The PDK used here is ASAP7 with modified .lib files: the timing, capacitance and power values were changed, while the .lef, .gds and wire RC files are unchanged. All results below are for the modified .lib, and differ from what the original PDK gives.

[config.mk]
export PLATFORM = asap7
export DESIGN_NAME = cpu_status_uart
export DESIGN_NICKNAME = d
export VERILOG_FILES = /design/src/rtl/cpu_status_uart.sv
export SDC_FILE = /design/constraint.sdc
export NUM_CORES = 1
export LEC_CHECK = 0
export BC_NLDM_LIB_FILES = /design/modified/asap7sc7p5t_AO_RVT_FF_nldm_211120.lib /design/modified/asap7sc7p5t_INVBUF_RVT_FF_nldm_220122.lib /design/modified/asap7sc7p5t_OA_RVT_FF_nldm_211120.lib /design/modified/asap7sc7p5t_SIMPLE_RVT_FF_nldm_211120.lib /design/modified/asap7sc7p5t_SEQ_RVT_FF_nldm_220123.lib
export BUFFER_PORTS_ARGS = -buffer_cell BUFx2_ASAP7_75t_R
export CORE_MARGIN = 1
export CORE_UTILIZATION = 50
export CORNER = BC
export CTS_BUF_LIST = BUFx4_ASAP7_75t_R
export CTS_CLUSTER_DIAMETER = 30
export DETAILED_ROUTE_END_ITERATION = 8
export PLACE_DENSITY = 0.83
export SLEW_MARGIN = 20
export SYNTH_ARGS = -nofsm -noshare
export SYNTH_HDL_FRONTEND = slang
export SYNTH_SLANG_ARGS = --single-unit
[constraint.sdc]
# times in ps, capacitances in fF
create_clock -name clock -period 760 [get_ports clock]
set_input_delay 152 -clock clock [delete_from_list [all_inputs] [get_ports clock]]
set_output_delay 152 -clock clock [all_outputs]
set_load 1 [all_outputs]
[src/rtl/cpu_status_uart.sv]
// Serial status reporter: on a rising core exit it sends "PASS xxxxxxxx\r\n" or "FAIL xxxxxxxx\r\n" (8N1).
// Optional heartbeat "RUN  xxxxxxxx\r\n" lines when CPU_STATUS_UART_PERIODIC_EN is defined.
module cpu_status_uart #(
  parameter int CLOCK_HZ      = 27_000_000,
  parameter int BAUD          = 115200,
  parameter int PERIOD_CYCLES = 27_000_000
) (
  input  logic        clock,
  input  logic        reset,
  input  logic [31:0] debug_pc,
  input  logic        success,
  input  logic        exit,
  output logic        uart_tx,
  output logic        busy,
  output logic [7:0]  report_count
);

  localparam int CLKS_PER_BIT = CLOCK_HZ / BAUD;
  localparam int CW = (CLKS_PER_BIT < 2) ? 1 : $clog2(CLKS_PER_BIT);
  localparam logic [CW-1:0] LAST_TICK = CW'(CLKS_PER_BIT - 1);
  localparam logic [3:0] LAST_BYTE = 4'd14;

  generate
    if (CLKS_PER_BIT < 2) begin : g_bad_baud
      $error("cpu_status_uart: CLOCK_HZ/BAUD must be at least 2");
    end
    if (PERIOD_CYCLES < 1) begin : g_bad_period
      $error("cpu_status_uart: PERIOD_CYCLES must be at least 1");
    end
  endgenerate

  typedef enum logic [1:0] {S_IDLE, S_START, S_DATA, S_STOP} state_t;
  typedef enum logic [1:0] {K_PASS, K_FAIL, K_RUN} kind_t;

  state_t state, state_next;
  kind_t kind_q;
  logic [CW-1:0] bit_cnt;
  logic [2:0] bit_idx;
  logic [3:0] byte_idx;
  logic [31:0] pc_q;
  logic exit_d;
  logic tick, exit_trig, hb_fire, start_line, line_done;
  logic [7:0] cur_byte;
  logic tx_d, busy_d;

  function automatic logic [7:0] hex_ascii(input logic [3:0] n);
    return (n < 4'd10) ? (8'h30 + {4'h0, n}) : (8'h37 + {4'h0, n});
  endfunction

  function automatic logic [7:0] line_byte(input logic [3:0] idx, input kind_t kind,
                                           input logic [31:0] pc);
    logic [31:0] tag;
    logic [7:0] b;
    case (kind)
      K_PASS:  tag = 32'h5041_5353;
      K_RUN:   tag = 32'h5255_4E20;
      default: tag = 32'h4641_494C;
    endcase
    b = 8'h0A;
    if (idx <= 4'd3)
      b = 8'(tag >> (8 * (3 - int'(idx))));
    else if (idx == 4'd4)
      b = 8'h20;
    else if (idx <= 4'd12)
      b = hex_ascii(4'(pc >> (4 * (12 - int'(idx)))));
    else if (idx == 4'd13)
      b = 8'h0D;
    return b;
  endfunction

  // busy lags state by one cycle, so a trigger is only taken once busy has actually dropped
  assign exit_trig  = exit & ~exit_d;
  assign start_line = (state == S_IDLE) && !busy && (exit_trig || hb_fire);
  assign tick       = (bit_cnt == LAST_TICK);
  assign line_done  = (state == S_IDLE) && busy;
  assign cur_byte   = line_byte(byte_idx, kind_q, pc_q);

`ifdef CPU_STATUS_UART_PERIODIC_EN
  localparam int TW = (PERIOD_CYCLES < 2) ? 1 : $clog2(PERIOD_CYCLES + 1);
  logic [TW-1:0] hb_timer;

  // heartbeat timer only advances while fully idle
  always_ff @(posedge clock) begin
    if (reset)
      hb_timer <= '0;
    else if (start_line || busy || (state != S_IDLE))
      hb_timer <= '0;
    else
      hb_timer <= hb_timer + 1'b1;
  end

  assign hb_fire = (hb_timer == TW'(PERIOD_CYCLES - 1));
`else
  assign hb_fire = 1'b0;
`endif

  always_ff @(posedge clock) begin
    if (reset)
      state <= S_IDLE;
    else
      state <= state_next;
  end

  always_comb begin
    state_next = state;
    case (state)
      S_IDLE:  if (start_line) state_next = S_START;
      S_START: if (tick) state_next = S_DATA;
      S_DATA:  if (tick && (bit_idx == 3'd7)) state_next = S_STOP;
      S_STOP:  if (tick) state_next = (byte_idx == LAST_BYTE) ? S_IDLE : S_START;
      default: state_next = S_IDLE;
    endcase
  end

  always_comb begin
    tx_d   = 1'b1;
    busy_d = (state != S_IDLE);
    case (state)
      S_START: tx_d = 1'b0;
      S_DATA:  tx_d = cur_byte[bit_idx];
      default: tx_d = 1'b1;
    endcase
  end

  always_ff @(posedge clock) begin
    if (reset) begin
      uart_tx <= 1'b1;
      busy    <= 1'b0;
    end else begin
      uart_tx <= tx_d;
      busy    <= busy_d;
    end
  end

  // the exit trigger takes priority over the heartbeat when both fire together
  always_ff @(posedge clock) begin
    if (reset) begin
      exit_d       <= 1'b0;
      pc_q         <= '0;
      kind_q       <= K_PASS;
      bit_cnt      <= '0;
      bit_idx      <= '0;
      byte_idx     <= '0;
      report_count <= '0;
    end else begin
      exit_d <= exit;
      if (start_line) begin
        pc_q   <= debug_pc;
        kind_q <= exit_trig ? (success ? K_PASS : K_FAIL) : K_RUN;
      end
      if ((state == S_IDLE) || tick)
        bit_cnt <= '0;
      else
        bit_cnt <= bit_cnt + 1'b1;
      if (state == S_IDLE)
        bit_idx <= '0;
      else if ((state == S_DATA) && tick)
        bit_idx <= bit_idx + 1'b1;
      if (state == S_IDLE)
        byte_idx <= '0;
      else if ((state == S_STOP) && tick)
        byte_idx <= (byte_idx == LAST_BYTE) ? 4'd0 : byte_idx + 1'b1;
      if (line_done)
        report_count <= report_count + 1'b1;
    end
  end

endmodule
[asap7_excerpts/config.mk]
# Excerpt of asap7/config.mk
# A value set with ?= is a default, which the design's own settings replace.
export DONT_USE_CELLS          = *x1p*_ASAP7* *xp*_ASAP7*
export DONT_USE_CELLS          += SDF* ICG*
export IO_PLACER_H             ?= M4
export IO_PLACER_V             ?= M5
export PLACE_DENSITY ?= 0.60
export MIN_ROUTING_LAYER       ?= M2
export MIN_CLK_ROUTING_LAYER   ?= M4
export MAX_ROUTING_LAYER       ?= M7
[asap7_excerpts/tech.lef]
# Excerpt of asap7/lef/asap7_tech_1x_201209.lef
LAYER M2
  TYPE ROUTING ;
  DIRECTION HORIZONTAL ;
  WIDTH 0.018 ;
  PITCH 0.045 0.036 ;
END M2
LAYER M3
  TYPE ROUTING ;
  DIRECTION VERTICAL ;
  PITCH 0.036 ;
  WIDTH 0.018 ;
END M3
LAYER M4
  TYPE ROUTING ;
  DIRECTION HORIZONTAL ;
  PITCH 0.048 ;
  WIDTH 0.024 ;
END M4
LAYER M5
  TYPE ROUTING ;
  DIRECTION VERTICAL ;
  PITCH 0.048 ;
  WIDTH 0.024 ;
END M5
LAYER M6
  TYPE ROUTING ;
  DIRECTION HORIZONTAL ;
  PITCH 0.064 ;
  WIDTH 0.032 ;
END M6
LAYER M7
  TYPE ROUTING ;
  DIRECTION VERTICAL ;
  PITCH 0.064 ;
  WIDTH 0.032 ;
  TYPE ROUTING ;
  DIRECTION VERTICAL ;
END M7
# Excerpt of asap7/lef/asap7sc7p5t_28_R_1x_220121a.lef
SITE asap7sc7p5t
  CLASS CORE ;
  SIZE 0.054 BY 0.270 ;
END asap7sc7p5t
[asap7_excerpts/setRC.tcl]
# Excerpt of asap7/setRC.tcl
# Resistance in kohm and capacitance in fF, per um of wire. Final timing uses extracted values instead.
set_layer_rc -layer M2 -resistance 4.62311E-02 -capacitance 1.84542E-01
set_layer_rc -layer M3 -resistance 3.63251E-02 -capacitance 1.53955E-01
set_layer_rc -layer M4 -resistance 2.03083E-02 -capacitance 1.89434E-01
set_layer_rc -layer M5 -resistance 1.93005E-02 -capacitance 1.71593E-01
set_layer_rc -layer M6 -resistance 1.18619E-02 -capacitance 1.76146E-01
set_layer_rc -layer M7 -resistance 1.25311E-02 -capacitance 1.47030E-01
set_wire_rc -signal -resistance 3.23151E-02 -capacitance 1.73323E-01
set_wire_rc -clock -resistance 5.13971E-02 -capacitance 1.44549E-01
[asap7_excerpts/modified/cells.lib]
/* modified .lib (not the original values) */
/* Excerpt of the modified library that the flow read. Cells: for some kinds of gate, the type with
   the most total area after synthesis of run 1. It also covers part of the worst setup path after
   layout of run 1. Delay tables are given for some arcs of that path, cut to the rows and columns
   near its slews and loads. Where several tables fit an arc's edges, the slowest sets its delay;
   tables that set no delay on this path are left out. Further tables are examples, with their first
   few index points only. All files have the units and conditions of the first. Everything else is
   left out. */
/* /design/modified/asap7sc7p5t_AO_RVT_FF_nldm_211120.lib (modified) */
library (asap7sc7p5t_AO_RVT_FF_nldm_211120) {
  delay_model : table_lookup;
  capacitive_load_unit (1,ff);
  leakage_power_unit : "1pW";
  time_unit : "1ps";
  voltage_unit : "1V";
  nom_voltage : 0.77;
  lu_table_template (delay_template_7x7_x1) {
    variable_1 : input_net_transition;
    variable_2 : total_output_net_capacitance;
  }
  cell (AO21x1_ASAP7_75t_R) {
    area : 0.08748;
    leakage_power () {
      value : 83.6554;
    }
    pin (Y) {
      direction : output;
      function : "(A1 * A2) + (B)";
    }
    pin (A1) {
      direction : input;
      capacitance : 0.527007;
    }
    pin (A2) {
      direction : input;
      capacitance : 0.539047;
    }
    pin (B) {
      direction : input;
      capacitance : 0.539294;
    }
  }
  cell (AO221x1_ASAP7_75t_R) {
    area : 0.1458;
    pin (Y) {
      direction : output;
      function : "(A1 * A2) + (B1 * B2) + (C)";
      timing () {
        related_pin : "A2";
        timing_sense : positive_unate;
        timing_type : combinational;
        when : "(A1 * B1 * !B2 * !C)";
        cell_fall (delay_template_7x7_x1) {
          index_1 ("5, 10");
          index_2 ("0.72, 1.44");
          values ( \
            "16.2418, 18.2118", \
            "17.0455, 19.0268" \
          );
        }
      }
      timing () {
        related_pin : "B2";
        timing_sense : positive_unate;
        timing_type : combinational;
        when : "(A1 * !A2 * B1 * !C)";
        cell_fall (delay_template_7x7_x1) {
          index_1 ("5, 10, 20");
          index_2 ("0.72, 1.44, 2.88");
          values ( \
            "15.0863, 17.0657, 20.3419", \
            "16.018, 17.9998, 21.2809", \
            "18.2851, 20.2562, 23.5257" \
          );
        }
      }
    }
    pin (A1) {
      direction : input;
      capacitance : 0.445738;
    }
    pin (A2) {
      direction : input;
      capacitance : 0.41668;
    }
    pin (B1) {
      direction : input;
      capacitance : 0.48487;
    }
    pin (B2) {
      direction : input;
      capacitance : 0.456948;
    }
    pin (C) {
      direction : input;
      capacitance : 0.45425;
    }
  }
}
/* /design/modified/asap7sc7p5t_INVBUF_RVT_FF_nldm_220122.lib (modified) */
library (asap7sc7p5t_INVBUF_RVT_FF_nldm_211120) {
  lu_table_template (delay_template_7x7_x1) {
    variable_1 : input_net_transition;
    variable_2 : total_output_net_capacitance;
  }
  cell (BUFx2_ASAP7_75t_R) {
    area : 0.0729;
    leakage_power () {
      value : 82.6297;
    }
    pin (Y) {
      direction : output;
      function : "A";
      timing () {
        related_pin : "A";
        timing_sense : positive_unate;
        timing_type : combinational;
        cell_rise (delay_template_7x7_x1) {
          index_1 ("5, 10");
          index_2 ("1.44, 2.88");
          values ( \
            "10.6514, 12.571", \
            "11.9312, 13.846" \
          );
        }
      }
    }
    pin (A) {
      direction : input;
      capacitance : 0.721303;
    }
  }
  cell (INVx1_ASAP7_75t_R) {
    area : 0.04374;
    leakage_power () {
      value : 43.3795;
    }
    pin (Y) {
      direction : output;
      function : "!A";
      timing () {
        related_pin : "A";
        timing_sense : negative_unate;
        timing_type : combinational;
        cell_fall (delay_template_7x7_x1) {
          index_1 ("80, 160");
          index_2 ("5.76, 11.52");
          values ( \
            "39.5459, 58.8689", \
            "50.8865, 77.0766" \
          );
        }
      }
    }
    pin (A) {
      direction : input;
      capacitance : 0.683716;
    }
  }
}
/* /design/modified/asap7sc7p5t_OA_RVT_FF_nldm_211120.lib (modified) */
library (asap7sc7p5t_OA_RVT_FF_nldm_211120) {
  lu_table_template (delay_template_7x7_x1) {
    variable_1 : input_net_transition;
    variable_2 : total_output_net_capacitance;
  }
  power_lut_template (power_template_7x7_x1) {
    variable_1 : input_transition_time;
    variable_2 : total_output_net_capacitance;
  }
  cell (OA211x2_ASAP7_75t_R) {
    area : 0.11664;
    leakage_power () {
      value : 142.831;
    }
    pin (Y) {
      direction : output;
      function : "(A1 * B * C) + (A2 * B * C)";
      timing () {
        related_pin : "B";
        timing_sense : positive_unate;
        timing_type : combinational;
        when : "(A1 * A2 * C)";
        cell_fall (delay_template_7x7_x1) {
          index_1 ("10, 20");
          index_2 ("1.44, 2.88");
          values ( \
            "17.922, 19.8199", \
            "19.9863, 21.8869" \
          );
        }
      }
      internal_power () {
        related_pin : "C";
        when : "(!A1 * A2 * B)";
        rise_power (power_template_7x7_x1) {
          index_1 ("5, 10");
          index_2 ("1.44, 2.88");
          values ( \
            "0.137866, 0.141471", \
            "0.136588, 0.14007" \
          );
        }
      }
    }
    pin (A1) {
      direction : input;
      capacitance : 0.481638;
    }
    pin (A2) {
      direction : input;
      capacitance : 0.507673;
    }
    pin (B) {
      direction : input;
      capacitance : 0.388945;
    }
    pin (C) {
      direction : input;
      capacitance : 0.398062;
    }
  }
}
/* /design/modified/asap7sc7p5t_SIMPLE_RVT_FF_nldm_211120.lib (modified) */
library (asap7sc7p5t_SIMPLE_RVT_FF_nldm_250407) {
  lu_table_template (delay_template_7x7) {
    variable_1 : input_net_transition;
    variable_2 : total_output_net_capacitance;
  }
  power_lut_template (power_template_7x7) {
    variable_1 : input_transition_time;
    variable_2 : total_output_net_capacitance;
  }
  cell (AND3x1_ASAP7_75t_R) {
    area : 0.08748;
    cell_leakage_power : 83.827;
    leakage_power () {
      value : 83.827;
    }
    pin (Y) {
      direction : output;
      function : "(A * B * C)";
      timing () {
        related_pin : "A";
        timing_sense : positive_unate;
        timing_type : combinational;
        cell_rise (delay_template_7x7) {
          index_1 ("5, 10");
          index_2 ("0.72, 1.44");
          values ( \
            "15.8741, 18.454", \
            "17.1396, 19.7052" \
          );
        }
      }
    }
    pin (A) {
      direction : input;
      capacitance : 0.679455;
    }
    pin (B) {
      direction : input;
      capacitance : 0.636945;
    }
    pin (C) {
      direction : input;
      capacitance : 0.671234;
    }
  }
  cell (NAND2x1_ASAP7_75t_R) {
    area : 0.08748;
    cell_leakage_power : 62.7996;
    leakage_power () {
      value : 62.7996;
    }
    pin (Y) {
      direction : output;
      function : "(!A) + (!B)";
      timing () {
        related_pin : "A";
        timing_sense : negative_unate;
        timing_type : combinational;
        cell_rise (delay_template_7x7) {
          index_1 ("5, 10");
          index_2 ("0.72, 1.44, 2.88");
          values ( \
            "7.75494, 9.7572, 13.6493", \
            "9.39398, 11.4082, 15.3268" \
          );
        }
      }
      internal_power () {
        related_pin : "B";
        rise_power (power_template_7x7) {
          index_1 ("5, 10, 20");
          index_2 ("0.72, 1.44, 2.88");
          values ( \
            "0.222733, 0.243519, 0.262538", \
            "0.203146, 0.22118, 0.242156", \
            "0.196221, 0.20701, 0.221484" \
          );
        }
      }
    }
    pin (A) {
      direction : input;
      capacitance : 0.906343;
    }
    pin (B) {
      direction : input;
      capacitance : 0.907662;
    }
  }
  cell (NOR2x1_ASAP7_75t_R) {
    area : 0.08748;
    cell_leakage_power : 61.011;
    leakage_power () {
      value : 61.011;
    }
    pin (Y) {
      direction : output;
      function : "(!A * !B)";
      timing () {
        related_pin : "A";
        timing_sense : negative_unate;
        timing_type : combinational;
        cell_rise (delay_template_7x7) {
          index_1 ("5, 10, 20");
          index_2 ("0.72, 1.44");
          values ( \
            "5.56019, 7.10824", \
            "6.55892, 8.15638", \
            "7.8456, 9.75021" \
          );
        }
      }
    }
    pin (A) {
      direction : input;
      capacitance : 1.03497;
    }
    pin (B) {
      direction : input;
      capacitance : 1.04898;
    }
  }
  cell (OR3x1_ASAP7_75t_R) {
    area : 0.08748;
    cell_leakage_power : 63.3418;
    leakage_power () {
      value : 63.3418;
    }
    pin (Y) {
      direction : output;
      function : "(A) + (B) + (C)";
    }
    pin (A) {
      direction : input;
      capacitance : 0.588326;
    }
    pin (B) {
      direction : input;
      capacitance : 0.551868;
    }
    pin (C) {
      direction : input;
      capacitance : 0.581641;
    }
  }
  cell (OR4x1_ASAP7_75t_R) {
    area : 0.10206;
    pin (Y) {
      direction : output;
      function : "(A) + (B) + (C) + (D)";
      timing () {
        related_pin : "B";
        timing_sense : positive_unate;
        timing_type : combinational;
        cell_fall (delay_template_7x7) {
          index_1 ("5, 10, 20");
          index_2 ("1.44, 2.88");
          values ( \
            "31.1461, 36.6472", \
            "32.2467, 37.7469", \
            "34.7426, 40.2453" \
          );
        }
      }
    }
    pin (A) {
      direction : input;
      capacitance : 0.591237;
    }
    pin (B) {
      direction : input;
      capacitance : 0.552281;
    }
    pin (C) {
      direction : input;
      capacitance : 0.551101;
    }
    pin (D) {
      direction : input;
      capacitance : 0.567399;
    }
  }
  cell (OR5x1_ASAP7_75t_R) {
    area : 0.11664;
    pin (Y) {
      direction : output;
      function : "(A) + (B) + (C) + (D) + (E)";
      timing () {
        related_pin : "D";
        timing_sense : positive_unate;
        timing_type : combinational;
        cell_fall (delay_template_7x7) {
          index_1 ("5, 10");
          index_2 ("0.72, 1.44");
          values ( \
            "36.288, 40.0025", \
            "37.3801, 41.0967" \
          );
        }
      }
    }
    pin (A) {
      direction : input;
      capacitance : 0.510606;
    }
    pin (B) {
      direction : input;
      capacitance : 0.47023;
    }
    pin (C) {
      direction : input;
      capacitance : 0.468427;
    }
    pin (D) {
      direction : input;
      capacitance : 0.468792;
    }
    pin (E) {
      direction : input;
      capacitance : 0.505484;
    }
  }
  cell (XNOR2x2_ASAP7_75t_R) {
    area : 0.16038;
    cell_leakage_power : 165.171;
    leakage_power () {
      value : 165.171;
    }
    pin (Y) {
      direction : output;
      function : "(A * B) + (!A * !B)";
      timing () {
        related_pin : "A";
        timing_sense : non_unate;
        timing_type : combinational;
        cell_rise (delay_template_7x7) {
          index_1 ("5, 10");
          index_2 ("1.44, 2.88");
          values ( \
            "22.3941, 24.8429", \
            "23.642, 26.0966" \
          );
        }
      }
    }
    pin (A) {
      direction : input;
      capacitance : 1.16882;
    }
    pin (B) {
      direction : input;
      capacitance : 1.09549;
    }
  }
}
/* /design/modified/asap7sc7p5t_SEQ_RVT_FF_nldm_220123.lib (modified) */
library (asap7sc7p5t_SEQ_RVT_FF_nldm_220123) {
  lu_table_template (delay_template_7x7) {
    variable_1 : input_net_transition;
    variable_2 : total_output_net_capacitance;
  }
  power_lut_template (passive_power_template_7x1) {
    variable_1 : input_transition_time;
  }
  cell (DFFHQNx1_ASAP7_75t_R) {
    area : 0.2916;
    leakage_power () {
      value : 161.247;
    }
    pin (QN) {
      direction : output;
      function : "IQN";
      timing () {
        related_pin : "CLK";
        timing_sense : non_unate;
        timing_type : rising_edge;
        cell_rise (delay_template_7x7) {
          index_1 ("10, 20");
          index_2 ("11.52, 23.04");
          values ( \
            "80.2496, 115.508", \
            "83.2251, 118.494" \
          );
        }
      }
    }
    pin (CLK) {
      direction : input;
      capacitance : 0.595091;
      internal_power () {
        when : "(!D * !QN)";
        fall_power (passive_power_template_7x1) {
          index_1 ("5, 10");
          values ( \
            "0.46716, 0.463389" \
          );
        }
      }
    }
    pin (D) {
      direction : input;
      capacitance : 0.708339;
    }
    ff (IQN,IQNN) {
      clocked_on : "CLK";
      next_state : "!D";
    }
  }
}
# results with the modified .lib
# Use of the excerpt's cells after synthesis of run 1
synth_cell_usage:
  columns: ["cell", "n", "area_um2"]
  rows:
  - ["DFFHQNx1", 62, 18.079]
  - ["OA211x2", 42, 4.899]
  - ["NAND2x1", 44, 3.849]
  - ["AO21x1", 28, 2.449]
  - ["AND3x1", 23, 2.012]
  - ["INVx1", 33, 1.443]
  - ["AO221x1", 9, 1.312]
  - ["XNOR2x2", 8, 1.283]
  - ["BUFx2", 17, 1.239]
  - ["OR3x1", 14, 1.225]
  - ["OR5x1", 5, 0.583]
  - ["NOR2x1", 6, 0.525]
  - ["OR4x1", 4, 0.408]
  - ["other types (21)", 80, 9.171]
  - ["all cells", 375, 48.478]

# Slew, load and delay along the final worst setup path of run 1
# With extracted wires. A load is pins plus wire; the timer also models wire resistance, so a delay can differ from the table's value at that load.
layout_launch:
  path_kind: "register -> register"
  launch_clk_at_ps: 39.3
layout_arcs:
  columns: ["cell", "arc", "edges", "input_wire_delay_ps", "input_transition_ps", "fanout", "load_fF", "cell_delay_ps"]
  rows:
  - ["DFFHQNx1", "CLK->QN", "rise->rise", 0.0, 14.4, 24, 20.29, 106.2]
  - ["INVx1", "A->Y", "rise->fall", 4.5, 153.8, 15, 10.61, 71.2]
  - ["OA211x2", "C->Y", "fall->fall", 0.5, 101.8, 1, 0.66, 35.7]
  - ["OR4x1", "B->Y", "fall->fall", 0.0, 9.1, 2, 1.79, 33.3]
  - ["AO21x1", "A1->Y", "fall->fall", 0.1, 18.4, 2, 1.32, 15.4]
  - ["OR5x1", "D->Y", "fall->fall", 0.1, 7.9, 1, 0.68, 36.7]
  - ["OA211x2", "B->Y", "fall->fall", 0.1, 13.0, 1, 0.48, 17.3]
  - ["AO221x1", "B2->Y", "fall->fall", 0.0, 5.8, 1, 0.49, 14.6]
  - ["AO221x1", "A2->Y", "fall->fall", 0.0, 5.9, 1, 0.89, 16.8]
layout_path_end:
  arrival_time_ps: 392.0
  required_time_ps: 796.7
  setup_slack_ps: 404.7

# results with the modified .lib
==> metrics.log, run 1 <==
INFO  metric run_status = completed
INFO  metric post_synth_main_area_contributors = DFFHQNx1 (37%), OA211x2 (10%), NAND2x1 (7.9%)
INFO  metric worstSkewPairLatency = slightly below 40 ps
INFO  metric power.share.clock = roughly two fifths
INFO  metric holdPathStages = 2
INFO  metric synthMostInstantiatedCell = DFFHQNx1
INFO  metric grt_start_max_net_pins = 62
INFO  metric slew_viol_final = 0
INFO  metric detail_route.drc_violations = 0
INFO  metric initial_core_util = 51.0%
INFO  metric main_combinational_cell_family_by_area_after_synthesis = simple AND/OR/NAND/NOR gates
INFO  metric max-cap-violations = 0
INFO  metric layout-area-overhead-vs-synth = 11.2%
INFO  metric comb_power_share = between 10% and 20%
INFO  metric cts-hold-fix-buffers = 0
INFO  metric synth_async_sr_flop_share = 0%
INFO  metric placed_cells_incl_taps = 474
INFO  metric synth_flop_cell = DFFHQNx1
INFO  metric num_antenna_cells = 0
INFO  metric crit_path_start = byte_idx[1]
INFO  metric gp_routability_congestion = ~0.58
INFO  metric power.switching_fraction = between 30% and 40%
INFO  metric io_buffer_count = 45
INFO  metric layout-drive-gt1-share = a little under two fifths
INFO  metric pwr-share-seq = 47.5%
INFO  metric timing.clock.skew = ~2.3 ps
INFO  metric post_synth_and_or_nand_nor_area_fraction = approximately 27%
INFO  metric crit_path_max_fanout = 24
INFO  metric worst_hold_launch = report_count[3]
INFO  metric clk_pin_slew_worst_paths = between 10 and 15 ps
INFO  metric grt_use_total = 7.95%
INFO  metric tritoncts = built
INFO  metric stdcell_count = between 400 and 500
INFO  metric power_report.internal_total = around 120 uW
INFO  metric final_routed_wire_length_divided_by_cell_count = around 1.8 um
INFO  metric p_per_area = 3520 mW/mm^2
INFO  metric ff_to_ff_path_depth = 8
INFO  metric netlist_top_cells_count = DFFHQNx1 (62), NAND2x1 (44), OA211x2 (42)
INFO  metric dr_total_vias = between 3000 and 4000
INFO  metric min_delay_worst_endpoint = report_count[3]
INFO  metric clock_sinks = slightly above 60
INFO  metric first_global_vias = roughly 3400
INFO  metric setup_viol = 0
INFO  metric detail_route.iter0.violations = 97
INFO  metric post_cts.resized_instances = 0
INFO  metric syn_area_per_cell = approximately 0.13 sq um
INFO  metric yosys.area_share.adder = 0%
INFO  metric xor_xnor_fraction_of_synth_area = a little over 4%
INFO  metric hold_wc_path_type = register to register
INFO  metric yosys_register_bits = 62
INFO  metric timing.reg2reg.setup_slack = between 400 and 500 ps
INFO  metric floorplan.rows = 36
INFO  metric final_total_pwr = ~190 uW
INFO  metric max-vdd-ir-drop = 1070 uV
INFO  metric cts-root-buf = BUFx4
INFO  metric timing_hold_violations_final = 0
INFO  metric cts_buffer_depth = 2
INFO  metric timing.critical_path.required = 797 ps
INFO  metric leakagePower = ~36 nW
INFO  metric postPlaceCellArea = about 53 sq um
INFO  metric die_height = ~12 um
INFO  metric share_of_yosys_cell_area_claimed_by_the_top_area_cell_type = a little under two fifths
INFO  metric cts_htree_levels = 3
INFO  metric fmax = 2810 MHz
INFO  metric switchingPower = around 71 uW
INFO  metric synth_cells = ~380
INFO  metric num_cts_buffers = 9
INFO  metric tightest_slew = ~210 ps
INFO  metric nNetsFinal = about 450
INFO  metric post-cts-setup-buffer-count = 0
INFO  metric start_kind = register
INFO  metric worst_slew_margin_rel = approximately 35%
INFO  metric grt_setup_unrepaired = no
INFO  metric hpwlAfterDp = 629 um
INFO  metric synth_compound_gate_area_share = approximately a quarter
INFO  metric crit_path_end_kind = register
INFO  metric firstDrtPassIters = 4
INFO  metric finish.instance_area = 53.9 sq um
INFO  metric net_count_after_synthesis = slightly above 400
INFO  metric fin_tns_setup = 0 ps
INFO  metric grt_first_pass_wirelength = about 1500 um
INFO  metric io_pins = between 40 and 50
INFO  metric route.antenna.remaining_nets = 0
INFO  metric post-route-min-period = approximately 360 ps
INFO  metric grt_remaining_overflow = 0
INFO  metric fp.dieArea = between 100 and 150 sq um
INFO  metric regToRegEndpoint = uart_tx
INFO  metric synth_area = approximately 48 sq um
INFO  metric placeableCoreArea = about 95 sq um
INFO  metric count_of_distinct_cell_types_in_the_synthesized_netlist = 34
INFO  metric vias_per_cell = 7.05
INFO  metric final_cycle_share = roughly 47%
INFO  metric synth_warnings = 1
INFO  metric yosysSeqAreaShare = between 30% and 40%
INFO  metric chipWidth = 11.8 um
INFO  metric synthDominantAreaCellType = DFFHQNx1
INFO  metric fin_util = 56.8%
INFO  metric routed_wire_length = 859 um
INFO  metric worstReg2RegStart = byte_idx[1]
INFO  metric cp_data_arrival_time = 392 ps
INFO  metric timing_worst_setup_path_type = register to register
-- layout make-up --
class                   instances  area [sq um]
clock buffers                   9         0.919
clock inverters                 7         0.467
fillers                       499          41.1
inverters                      35          1.56
multi-input cells             259          27.4
flip-flops and latches         62          18.1
well taps                      72          2.10
repair buffers                 46          3.37
-- per-layer routing --
layer / part of all wire, % / wire length [um] / vias up / track usage [%]
M7: 0 / 0 / - / 0
M6: 0 / 0 / 0 / 0
M5: 4.0 / 34 / 0 / 2.80
M4: 8.7 / 75 / 35 / 3.17
M3: 48 / 412 / 182 / 15.1
M2: 39 / 337 / 1831 / 18.0
M1: - / - / 1408 / -
-- how the worst max path moves through the flow --
stage / end
3_5_place_dp: uart_tx
4_1_cts: uart_tx
3_3_place_gp: uart_tx
5_1_grt: uart_tx
2_1_floorplan: pc_q[13]
6_report: uart_tx
-- per-stage QoR --
| step | hold slack, ps | setup slack, ps |
|---|---|---|
| 6_report | 49.6 | 405 |
| 5_1_grt | 51.9 | 395 |
| 3_3_place_gp | 48.5 | 414 |
| 4_1_cts | 49.8 | 409 |
| 3_5_place_dp | 49.5 | 406 |
| 2_1_floorplan | 47.5 | 489 |
-- power groups by stage --
| stage | clock (mW) | combinational (mW) | sequential (mW) |
|---|---|---|---|
| 6_report | 0.0731 | 0.0268 | 0.0902 |
| 5_1_grt | 0.0783 | 0.0285 | 0.0906 |
| 4_1_cts | 0.0738 | 0.0267 | 0.0902 |
| 3_5_place_dp | 0 | 0.0266 | 0.0926 |
| 3_3_place_gp | 0 | 0.0261 | 0.0927 |
| 2_1_floorplan | 0 | 0.0213 | 0.0918 |
-- worst max-delay path, cell delays in order (launching register included) --
cell and delay [ps]:
DFFHQNx1 106, INVx1 71, OA211x2 36, OR4x1 33, AO21x1 15, OR5x1 37
OA211x2 17, AO221x1 15, AO221x1 17
-- cells in the final DEF, fill, tap and decap left out, types with 14 or more instances in the layout --
master and n:
OA211x2 42, DFFHQNx1 62, BUFx2 45, AND2x2 22, NAND2x1 44, AO21x1 28, OR3x1 14, INVx1 36
AND3x1 23
-- sequential cells by signal, indices dropped and copies added (netlist names) --
name,flops
pc_q,32
bit_cnt,8
report_count,8
byte_idx,4
bit_idx,3
kind_q,2
state,2
busy,1
exit_d,1
uart_tx,1
-- cell families after synthesis --
kind of cell | after synthesis
xor gates and xnor gates | 12
and+or+nand+nor | 140
DFF | 62
AOI/OAI and AO/OA | 107
buffers and inverters | 54
No activity file was read; power rests on OpenSTA's default activity.
==> inputs of run 2 (changes only) <==
- ABC_AREA: not set -> 1
- PLACE_DENSITY: 0.83 -> 0.85
- clock period: 760 -> 320 ps (I/O delays scaled with it)
# results with the modified .lib
==> metrics.log, run 2 <==
INFO  metric grt_remaining_overflow = 0 (unchanged)
INFO  metric synth_cells = 430 (was 375)
INFO  metric post_synth_main_area_contributors = DFFHQNx1 (34%), AOI21x1 (7.5%), OA21x2 (7.2%) (was DFFHQNx1 (37%), OA211x2 (10%), NAND2x1 (7.9%))
INFO  metric worstSkewPairLatency = 40 ps (about the same)
INFO  metric timing.clock.skew = 2.83 ps (was 2.28 ps)
INFO  metric floorplan.rows = 37 (was 36)
INFO  metric start_kind = register (unchanged)
INFO  metric cts_buffer_depth = 2 (unchanged)
INFO  metric grt_first_pass_wirelength = 1560 um (was 1450 um)
INFO  metric max-vdd-ir-drop = 2830 uV (was 1070 uV)
INFO  metric fin_util = 57.3% (was 56.8%)
INFO  metric tightest_slew = 81.7 ps (was 210 ps)
INFO  metric max-cap-violations = 0 (unchanged)
INFO  metric route.antenna.remaining_nets = 0 (unchanged)
INFO  metric layout-drive-gt1-share = 31.0% (was 37.3%)
INFO  metric hold_wc_path_type = input pin to register (was register to register)
INFO  metric share_of_yosys_cell_area_claimed_by_the_top_area_cell_type = 34.3% (was 37.3%)
INFO  metric crit_path_end_kind = register (unchanged)
INFO  metric timing_hold_violations_final = 0 (unchanged)
INFO  metric synth_flop_cell = DFFHQNx1 (unchanged)
INFO  metric yosysSeqAreaShare = 34.3% (was 37.3%)
INFO  metric post-cts-setup-buffer-count = 0 (unchanged)
INFO  metric cts-hold-fix-buffers = 0 (unchanged)
INFO  metric worst_slew_margin_rel = 74.5% (was 34.5%)
INFO  metric fill_cell_total_of_the_finished_layout = 534 (was 499)
INFO  metric synth_async_sr_flop_share = 0% (unchanged)
INFO  metric placeableCoreArea = 102 sq um (was 95.0 sq um)
INFO  metric cp_data_arrival_time = 284 ps (was 392 ps)
INFO  metric first_global_vias = 3611 (was 3356)
INFO  metric post_cts.resized_instances = 0 (unchanged)
INFO  metric final_cycle_share = 79.0% (was 46.8%)
INFO  metric timing.critical_path.required = 351 ps (was 797 ps)
INFO  metric grt_start_max_net_pins = 34 (was 62)
INFO  metric num_antenna_cells = 0 (unchanged)
INFO  metric slew_viol_final = 0 (unchanged)
INFO  metric synth_warnings = 1 (unchanged)
INFO  metric fin_tns_setup = 0 ps (unchanged)
INFO  metric synthMostInstantiatedCell = DFFHQNx1 (unchanged)
INFO  metric clk_pin_slew_worst_paths = 14 ps (about the same)
INFO  metric firstDrtPassIters = 3 (was 4)
INFO  metric detail_route.iter0.violations = 118 (was 97)
INFO  metric netlist_top_cells_count = DFFHQNx1 (62), INVx1 (60), NOR2x1 (40) (was DFFHQNx1 (62), NAND2x1 (44), OA211x2 (42))
INFO  metric chipWidth = 12.3 um (was 11.8 um)
INFO  metric timing_worst_setup_path_type = register to register (unchanged)
INFO  metric tritoncts = built (unchanged)
INFO  metric cts_htree_levels = 3 (unchanged)
INFO  metric synthDominantAreaCellType = DFFHQNx1 (unchanged)
INFO  metric syn_area_per_cell = 0.122 sq um (was 0.129 sq um)
INFO  metric yosys_register_bits = 62 (unchanged)
INFO  metric routed_wire_length = 891 um (was 859 um)
INFO  metric fmax = 3950 MHz (was 2810 MHz)
INFO  metric top_register = pc_q (unchanged)
INFO  metric synth_area = 52.7 sq um (was 48.5 sq um)
INFO  metric p_per_area = 8840 mW/mm^2 (was 3520 mW/mm^2)
INFO  metric initial_core_util = 51.7% (was 51.0%)
INFO  metric num_cts_buffers = 9 (unchanged)
INFO  metric run_status = completed (unchanged)
INFO  metric detail_route.drc_violations = 0 (unchanged)
INFO  metric vias_per_cell = 6.75 (was 7.05)
INFO  metric crit_path_max_fanout = 15 (was 24)
INFO  metric multiInputGateArea = 30.1 sq um (was 27.4 sq um)
INFO  metric net_count_after_synthesis = 466 (was 411)
INFO  metric final_total_pwr = 517 uW (was 190 uW)
INFO  metric cts-root-buf = BUFx4 (unchanged)
INFO  metric hold_slack = 28.8 ps (was 49.6 ps)
INFO  metric io_pins = 46 (unchanged)
INFO  metric grt_setup_unrepaired = no (unchanged)
INFO  metric dr_total_vias = 3720 (was 3456)
INFO  metric final_routed_wire_length_divided_by_cell_count = 1.62 um (was 1.75 um)
INFO  metric leakagePower = 40.2 nW (was 36.4 nW)
INFO  metric most-common-layout-cells = INVx1 (62), DFFHQNx1 (62), BUFx2 (45), NOR2x1 (40), NAND2x1 (39) (was DFFHQNx1 (62), BUFx2 (45), NAND2x1 (44), OA211x2 (42), INVx1 (36))
INFO  metric hpwlAfterDp = 692 um (was 629 um)
INFO  metric post-route-min-period = 253 ps (was 355 ps)
INFO  metric gp_routability_congestion = 0.578 (was 0.582)
INFO  metric setup_viol = 0 (unchanged)
INFO  metric count_of_distinct_cell_types_in_the_synthesized_netlist = 28 (was 34)
INFO  metric largest_register_ff_count = 32 (unchanged)
INFO  metric nNetsFinal = 510 (was 449)
INFO  metric clock_sinks = 62 (unchanged)
INFO  metric layout-area-overhead-vs-synth = 10.9% (was 11.2%)
INFO  metric ff_latch_area = 18.1 sq um (unchanged)
INFO  metric fp.dieArea = 150 sq um (was 140 sq um)
INFO  metric io_buffer_count = 45 (unchanged)
INFO  metric die_height = 12.3 um (was 11.8 um)
INFO  metric reg_top3 = pc_q (32), bit_cnt (8), report_count (8) (unchanged)
INFO  metric grt_use_total = 7.74% (was 7.95%)
[run 2: changes by cell type in the layout (fill, tap and decap cells not counted), sizes merged, moves of 10 or more]
cell	delta
AND2	-19
AOI21	+29
INV	+28
NOR2	+40
OA21	+34
OA211	-14
OAI21	+25
OR3	-18
XNOR2	-10
[run 2: worst paths after layout]
path / from / endpoint / slack (ps) / cells after the start
max: byte_idx[0] / uart_tx / 67 / 13
min: debug_pc[22] / pc_q[22] / 29 / 2
max reg2reg: byte_idx[0] / uart_tx / 67 / 13
min reg2reg: state[0] / uart_tx / 42 / 2
[run 2: layer usage]
metal	vias to the layer above	global-route usage (%)	wire length, um
M2	1986	17.5	353
M7	-	0	0
M6	0	0	0
M4	44	2.35	56
M5	0	3.26	44
M1	1532	-	-
M3	158	14.8	436
[run 2: cell families (layout without fill, tap and decap cells)]
logic type	Yosys count	count (layout)	share of synthesized area (%)
buf+inv	83	130	8.50
simple gates	116	116	20.7
compound gates	168	168	36.2
flops	62	62	34.3
xor+xnor	1	1	0.305
[run 2: final cells by class]
type	instances	area share (%)
Inverter	65	5.14
Multi-Input combinational cell	285	51.5
Clock buffer	9	1.57
Tap cell	74	3.69
Clock inverter	5	0.499
Timing Repair Buffer	51	6.61
Sequential cell	62	30.9
[run 2: worst max-delay path: stages (launching register included)]
cell and delay [ps]:
DFFHQNx1 73, INVx3 38, NOR2x2 17, NOR2x1 14, NOR2x2 13, INVx1 18, AOI21x1 12, NAND2x2 12
INVx1 9, OAI21x1 6, NOR2x1 6, OAI21x1 6, AOI21x1 6, OAI21x1 6
[run 2: power by group]
part	internal, mW	switching (mW)	total [mW]
logic	0.0474	0.0698	0.117
registers	0.216	0.0218	0.238
clock network	0.0480	0.113	0.161
total	0.312	0.205	0.517
[run 2: stage by stage]
stage                     setup slack [ps]  std cells  area [sq um]
after floorplan                       95.2        430          52.7
after global placement                70.2        537          57.2
after detailed placement              66.3        537          57.2
after CTS                             71.1        551          58.4
after global routing                  58.7        551          58.4
final                                 67.1        551          58.4
==> inputs of run 3 (changes only) <==
- ABC_AREA: 1 -> 0
- PLACE_DENSITY: 0.85 -> 0.86
- clock period: 320 -> 220 ps (I/O delays scaled with it)
# results with the modified .lib
==> metrics.log, run 3 (same netlist as run 1, synthesis figures left out) <==
INFO  metric final_total_pwr = 667 uW (was 517 uW)
INFO  metric largest_register_ff_count = 32 (unchanged)
INFO  metric placed_cells_incl_taps = 523 (was 537)
INFO  metric layout-area-overhead-vs-synth = 22.4% (was 10.9%)
INFO  metric worst_hold_launch = debug_pc[4] (was debug_pc[22])
INFO  metric dp_slack = -29.2 ps (was 66.3 ps)
INFO  metric floorplan.rows = 36 (was 37)
INFO  metric cp_data_arrival_time = 279 ps (was 284 ps)
INFO  metric tightest_slew = 75.1 ps (was 81.7 ps)
INFO  metric cts_htree_levels = 3 (unchanged)
INFO  metric detail_route.drc_violations = 0 (unchanged)
INFO  metric reg_top3 = pc_q (32), bit_cnt (8), report_count (8) (unchanged)
INFO  metric grt_start_max_net_pins = 45 (was 34)
INFO  metric die_height = 11.8 um (was 12.3 um)
INFO  metric comb_power_share = 15.1% (was 22.7%)
INFO  metric firstDrtPassIters = 4 (was 3)
INFO  metric vias_per_cell = 6.95 (was 6.75)
INFO  metric ff_to_ff_path_depth = 9 (was 13)
INFO  metric cts-root-buf = BUFx4 (unchanged)
INFO  metric detail_route.iter0.violations = 98 (was 118)
INFO  metric max-cap-violations = 0 (unchanged)
INFO  metric crit_path_max_fanout = 5 (was 15)
INFO  metric start_kind = register (unchanged)
INFO  metric grt_setup_unrepaired = yes (was no)
INFO  metric grt_util_m4 = 3.20% (was 2.35%)
INFO  metric fmax = 4120 MHz (was 3950 MHz)
INFO  metric gp_routability_congestion = 0.567 (was 0.578)
INFO  metric layout-drive-gt1-share = 46.6% (was 31.0%)
INFO  metric pwr-share-seq = 46.5% (was 46.1%)
INFO  metric dr_total_vias = 3806 (was 3720)
INFO  metric max-vdd-ir-drop = 3850 uV (was 2830 uV)
INFO  metric holdPathStages = 2 (unchanged)
INFO  metric final_cycle_share = 110% (was 79.0%)
INFO  metric p_per_area = 11200 mW/mm^2 (was 8840 mW/mm^2)
INFO  metric groute.layer.m3.usage = 18.7% (was 14.8%)
INFO  metric fp.dieArea = 140 sq um (was 150 sq um)
INFO  metric fin_tns_setup = -58.1 ps (was 0 ps)
INFO  metric failing_checks = negative setup slack
INFO  metric hpwlAfterDp = 754 um (was 692 um)
INFO  metric globalRoutem2Util = 18.9% (was 17.5%)
INFO  metric io_buffer_count = 45 (unchanged)
INFO  metric power.share.clock = 38.4% (was 31.2%)
INFO  metric initial_core_util = 51.0% (was 51.7%)
INFO  metric route.antenna.remaining_nets = 0 (unchanged)
INFO  metric switchingPower = 252 uW (was 205 uW)
INFO  metric routed_wire_length = 984 um (was 891 um)
INFO  metric timing.reg2reg.setup_slack = -23 ps (was 67 ps)
INFO  metric mostFrequentLayoutCell = DFFHQNx1
INFO  metric clock_sinks = 62 (unchanged)
INFO  metric placeableCoreArea = 95.0 sq um (was 102 sq um)
INFO  metric worst_slew_margin_rel = 76.5% (was 74.5%)
INFO  metric timing_worst_setup_path_type = register to register (unchanged)
INFO  metric post-route-min-period = 243 ps (was 253 ps)
INFO  metric worstReg2RegStart = byte_idx[1] (was byte_idx[0])
INFO  metric first_global_vias = 3559 (was 3611)
INFO  metric busiest_layer = M2 (unchanged)
INFO  metric hold_wc_path_type = input pin to register (unchanged)
INFO  metric top_register = pc_q (unchanged)
INFO  metric slew_viol_final = 0 (unchanged)
INFO  metric run_status = finished with violations (was completed)
INFO  metric timing_hold_violations_final = 0 (unchanged)
INFO  metric grt_first_pass_wirelength = 1610 um (was 1560 um)
INFO  metric worstSkewPairLatency = 40 ps (about the same)
INFO  metric setup_viol = 6 (was 0)
INFO  metric power_report.internal_total = 415 uW (was 312 uW)
INFO  metric regToRegEndpoint = uart_tx (unchanged)
INFO  metric leakagePower = 44.7 nW (was 40.2 nW)
INFO  metric min_delay_worst_endpoint = pc_q[4] (was pc_q[22])
INFO  metric nNetsFinal = 507 (was 510)
INFO  metric timing.clock.skew = 2.46 ps (was 2.83 ps)
INFO  metric io_pins = 46 (unchanged)
INFO  metric num_antenna_cells = 0 (unchanged)
INFO  metric grt_use_total = 9.00% (was 7.74%)
INFO  metric cts-hold-fix-buffers = 0 (unchanged)
INFO  metric num_cts_buffers = 9 (unchanged)
INFO  metric final_routed_wire_length_divided_by_cell_count = 1.80 um (was 1.62 um)
INFO  metric stdcell_count = 548 (was 551)
INFO  metric worst_setup_slack_after_layout = -22.8 ps (was 67.1 ps)
INFO  metric fin_util = 62.4% (was 57.3%)
INFO  metric chipWidth = 11.8 um (was 12.3 um)
INFO  metric grt_remaining_overflow = 0 (unchanged)
INFO  metric timing.critical_path.required = 257 ps (was 351 ps)
INFO  metric clk_pin_slew_worst_paths = 15 ps (was 14 ps)
INFO  metric cts_buffer_depth = 2 (unchanged)
INFO  metric tritoncts = built (unchanged)
INFO  metric power.switching_fraction = 37.8% (was 39.6%)
INFO  metric crit_path_end_kind = register (unchanged)
INFO  metric most-common-layout-cells = DFFHQNx1 (58), BUFx3 (54), BUFx2 (46), NAND2x1 (44), OA211x2 (42) (was INVx1 (62), DFFHQNx1 (62), BUFx2 (45), NOR2x1 (40), NAND2x1 (39))
[run 3: power by group through the flow]
stage          Clock, mW  Sequential, mW  Combinational (mW)
2_1_floorplan          0           0.317              0.0735
4_1_cts            0.258           0.310               0.100
5_1_grt            0.272           0.311               0.106
3_3_place_gp           0           0.319              0.0955
6_report           0.256           0.310               0.101
3_5_place_dp           0           0.319              0.0981
[run 3: final cells by class]
class                           instances  area [sq um]
Tap cell                               72          2.10
Fill cell                             451          35.7
Clock inverter                          7         0.481
Inverter                               35          1.60
Multi-Input combinational cell        259          27.4
Sequential cell                        62          18.1
Clock buffer                            9         0.919
Timing Repair Buffer                  104          8.66
[run 3: worst max path at each step]
stage          slack (ps)               to         from
2_1_floorplan         -35  report_count[7]     state[1]
3_3_place_gp          -26          uart_tx  byte_idx[0]
3_5_place_dp          -29          uart_tx  byte_idx[0]
4_1_cts               -22          uart_tx  byte_idx[1]
5_1_grt               -27          uart_tx  byte_idx[1]
6_report              -23          uart_tx  byte_idx[1]
[run 3: what timing repair did]
action / 4_1_cts / 5_1_grt
setup buffers: 6 / 3
setup endpoints to repair: 8 / 11
cloned: 1 / 0
gates resized for setup: 1 / 1
pin swaps: 11 / 7
[run 3: worst max-delay path: stages (launching register included)]
cell and delay [ps]:
DFFHQNx2 61, BUFx6f 16, AO21x1 13, XNOR2x2 29
BUFx3 14, OA33x2 20, OR5x1 37, OA211x2 17
AO221x1 15, AO221x1 17
[run 3: metrics by stage]
step           hold WS [ps]  instance area [sq um]
3_5_place_dp           50.5                   57.1
6_report               11.8                   59.3
5_1_grt                9.07                   59.3
4_1_cts                11.6                   59.1
3_3_place_gp           49.1                   57.1
2_1_floorplan          44.8                   48.6
[run 3: routing by layer]
layer	routed length [um]	share of wire, %
M2	363	37
M3	508	52
M4	81	8.2
M5	31	3.2
M6	0	0
M7	0	0
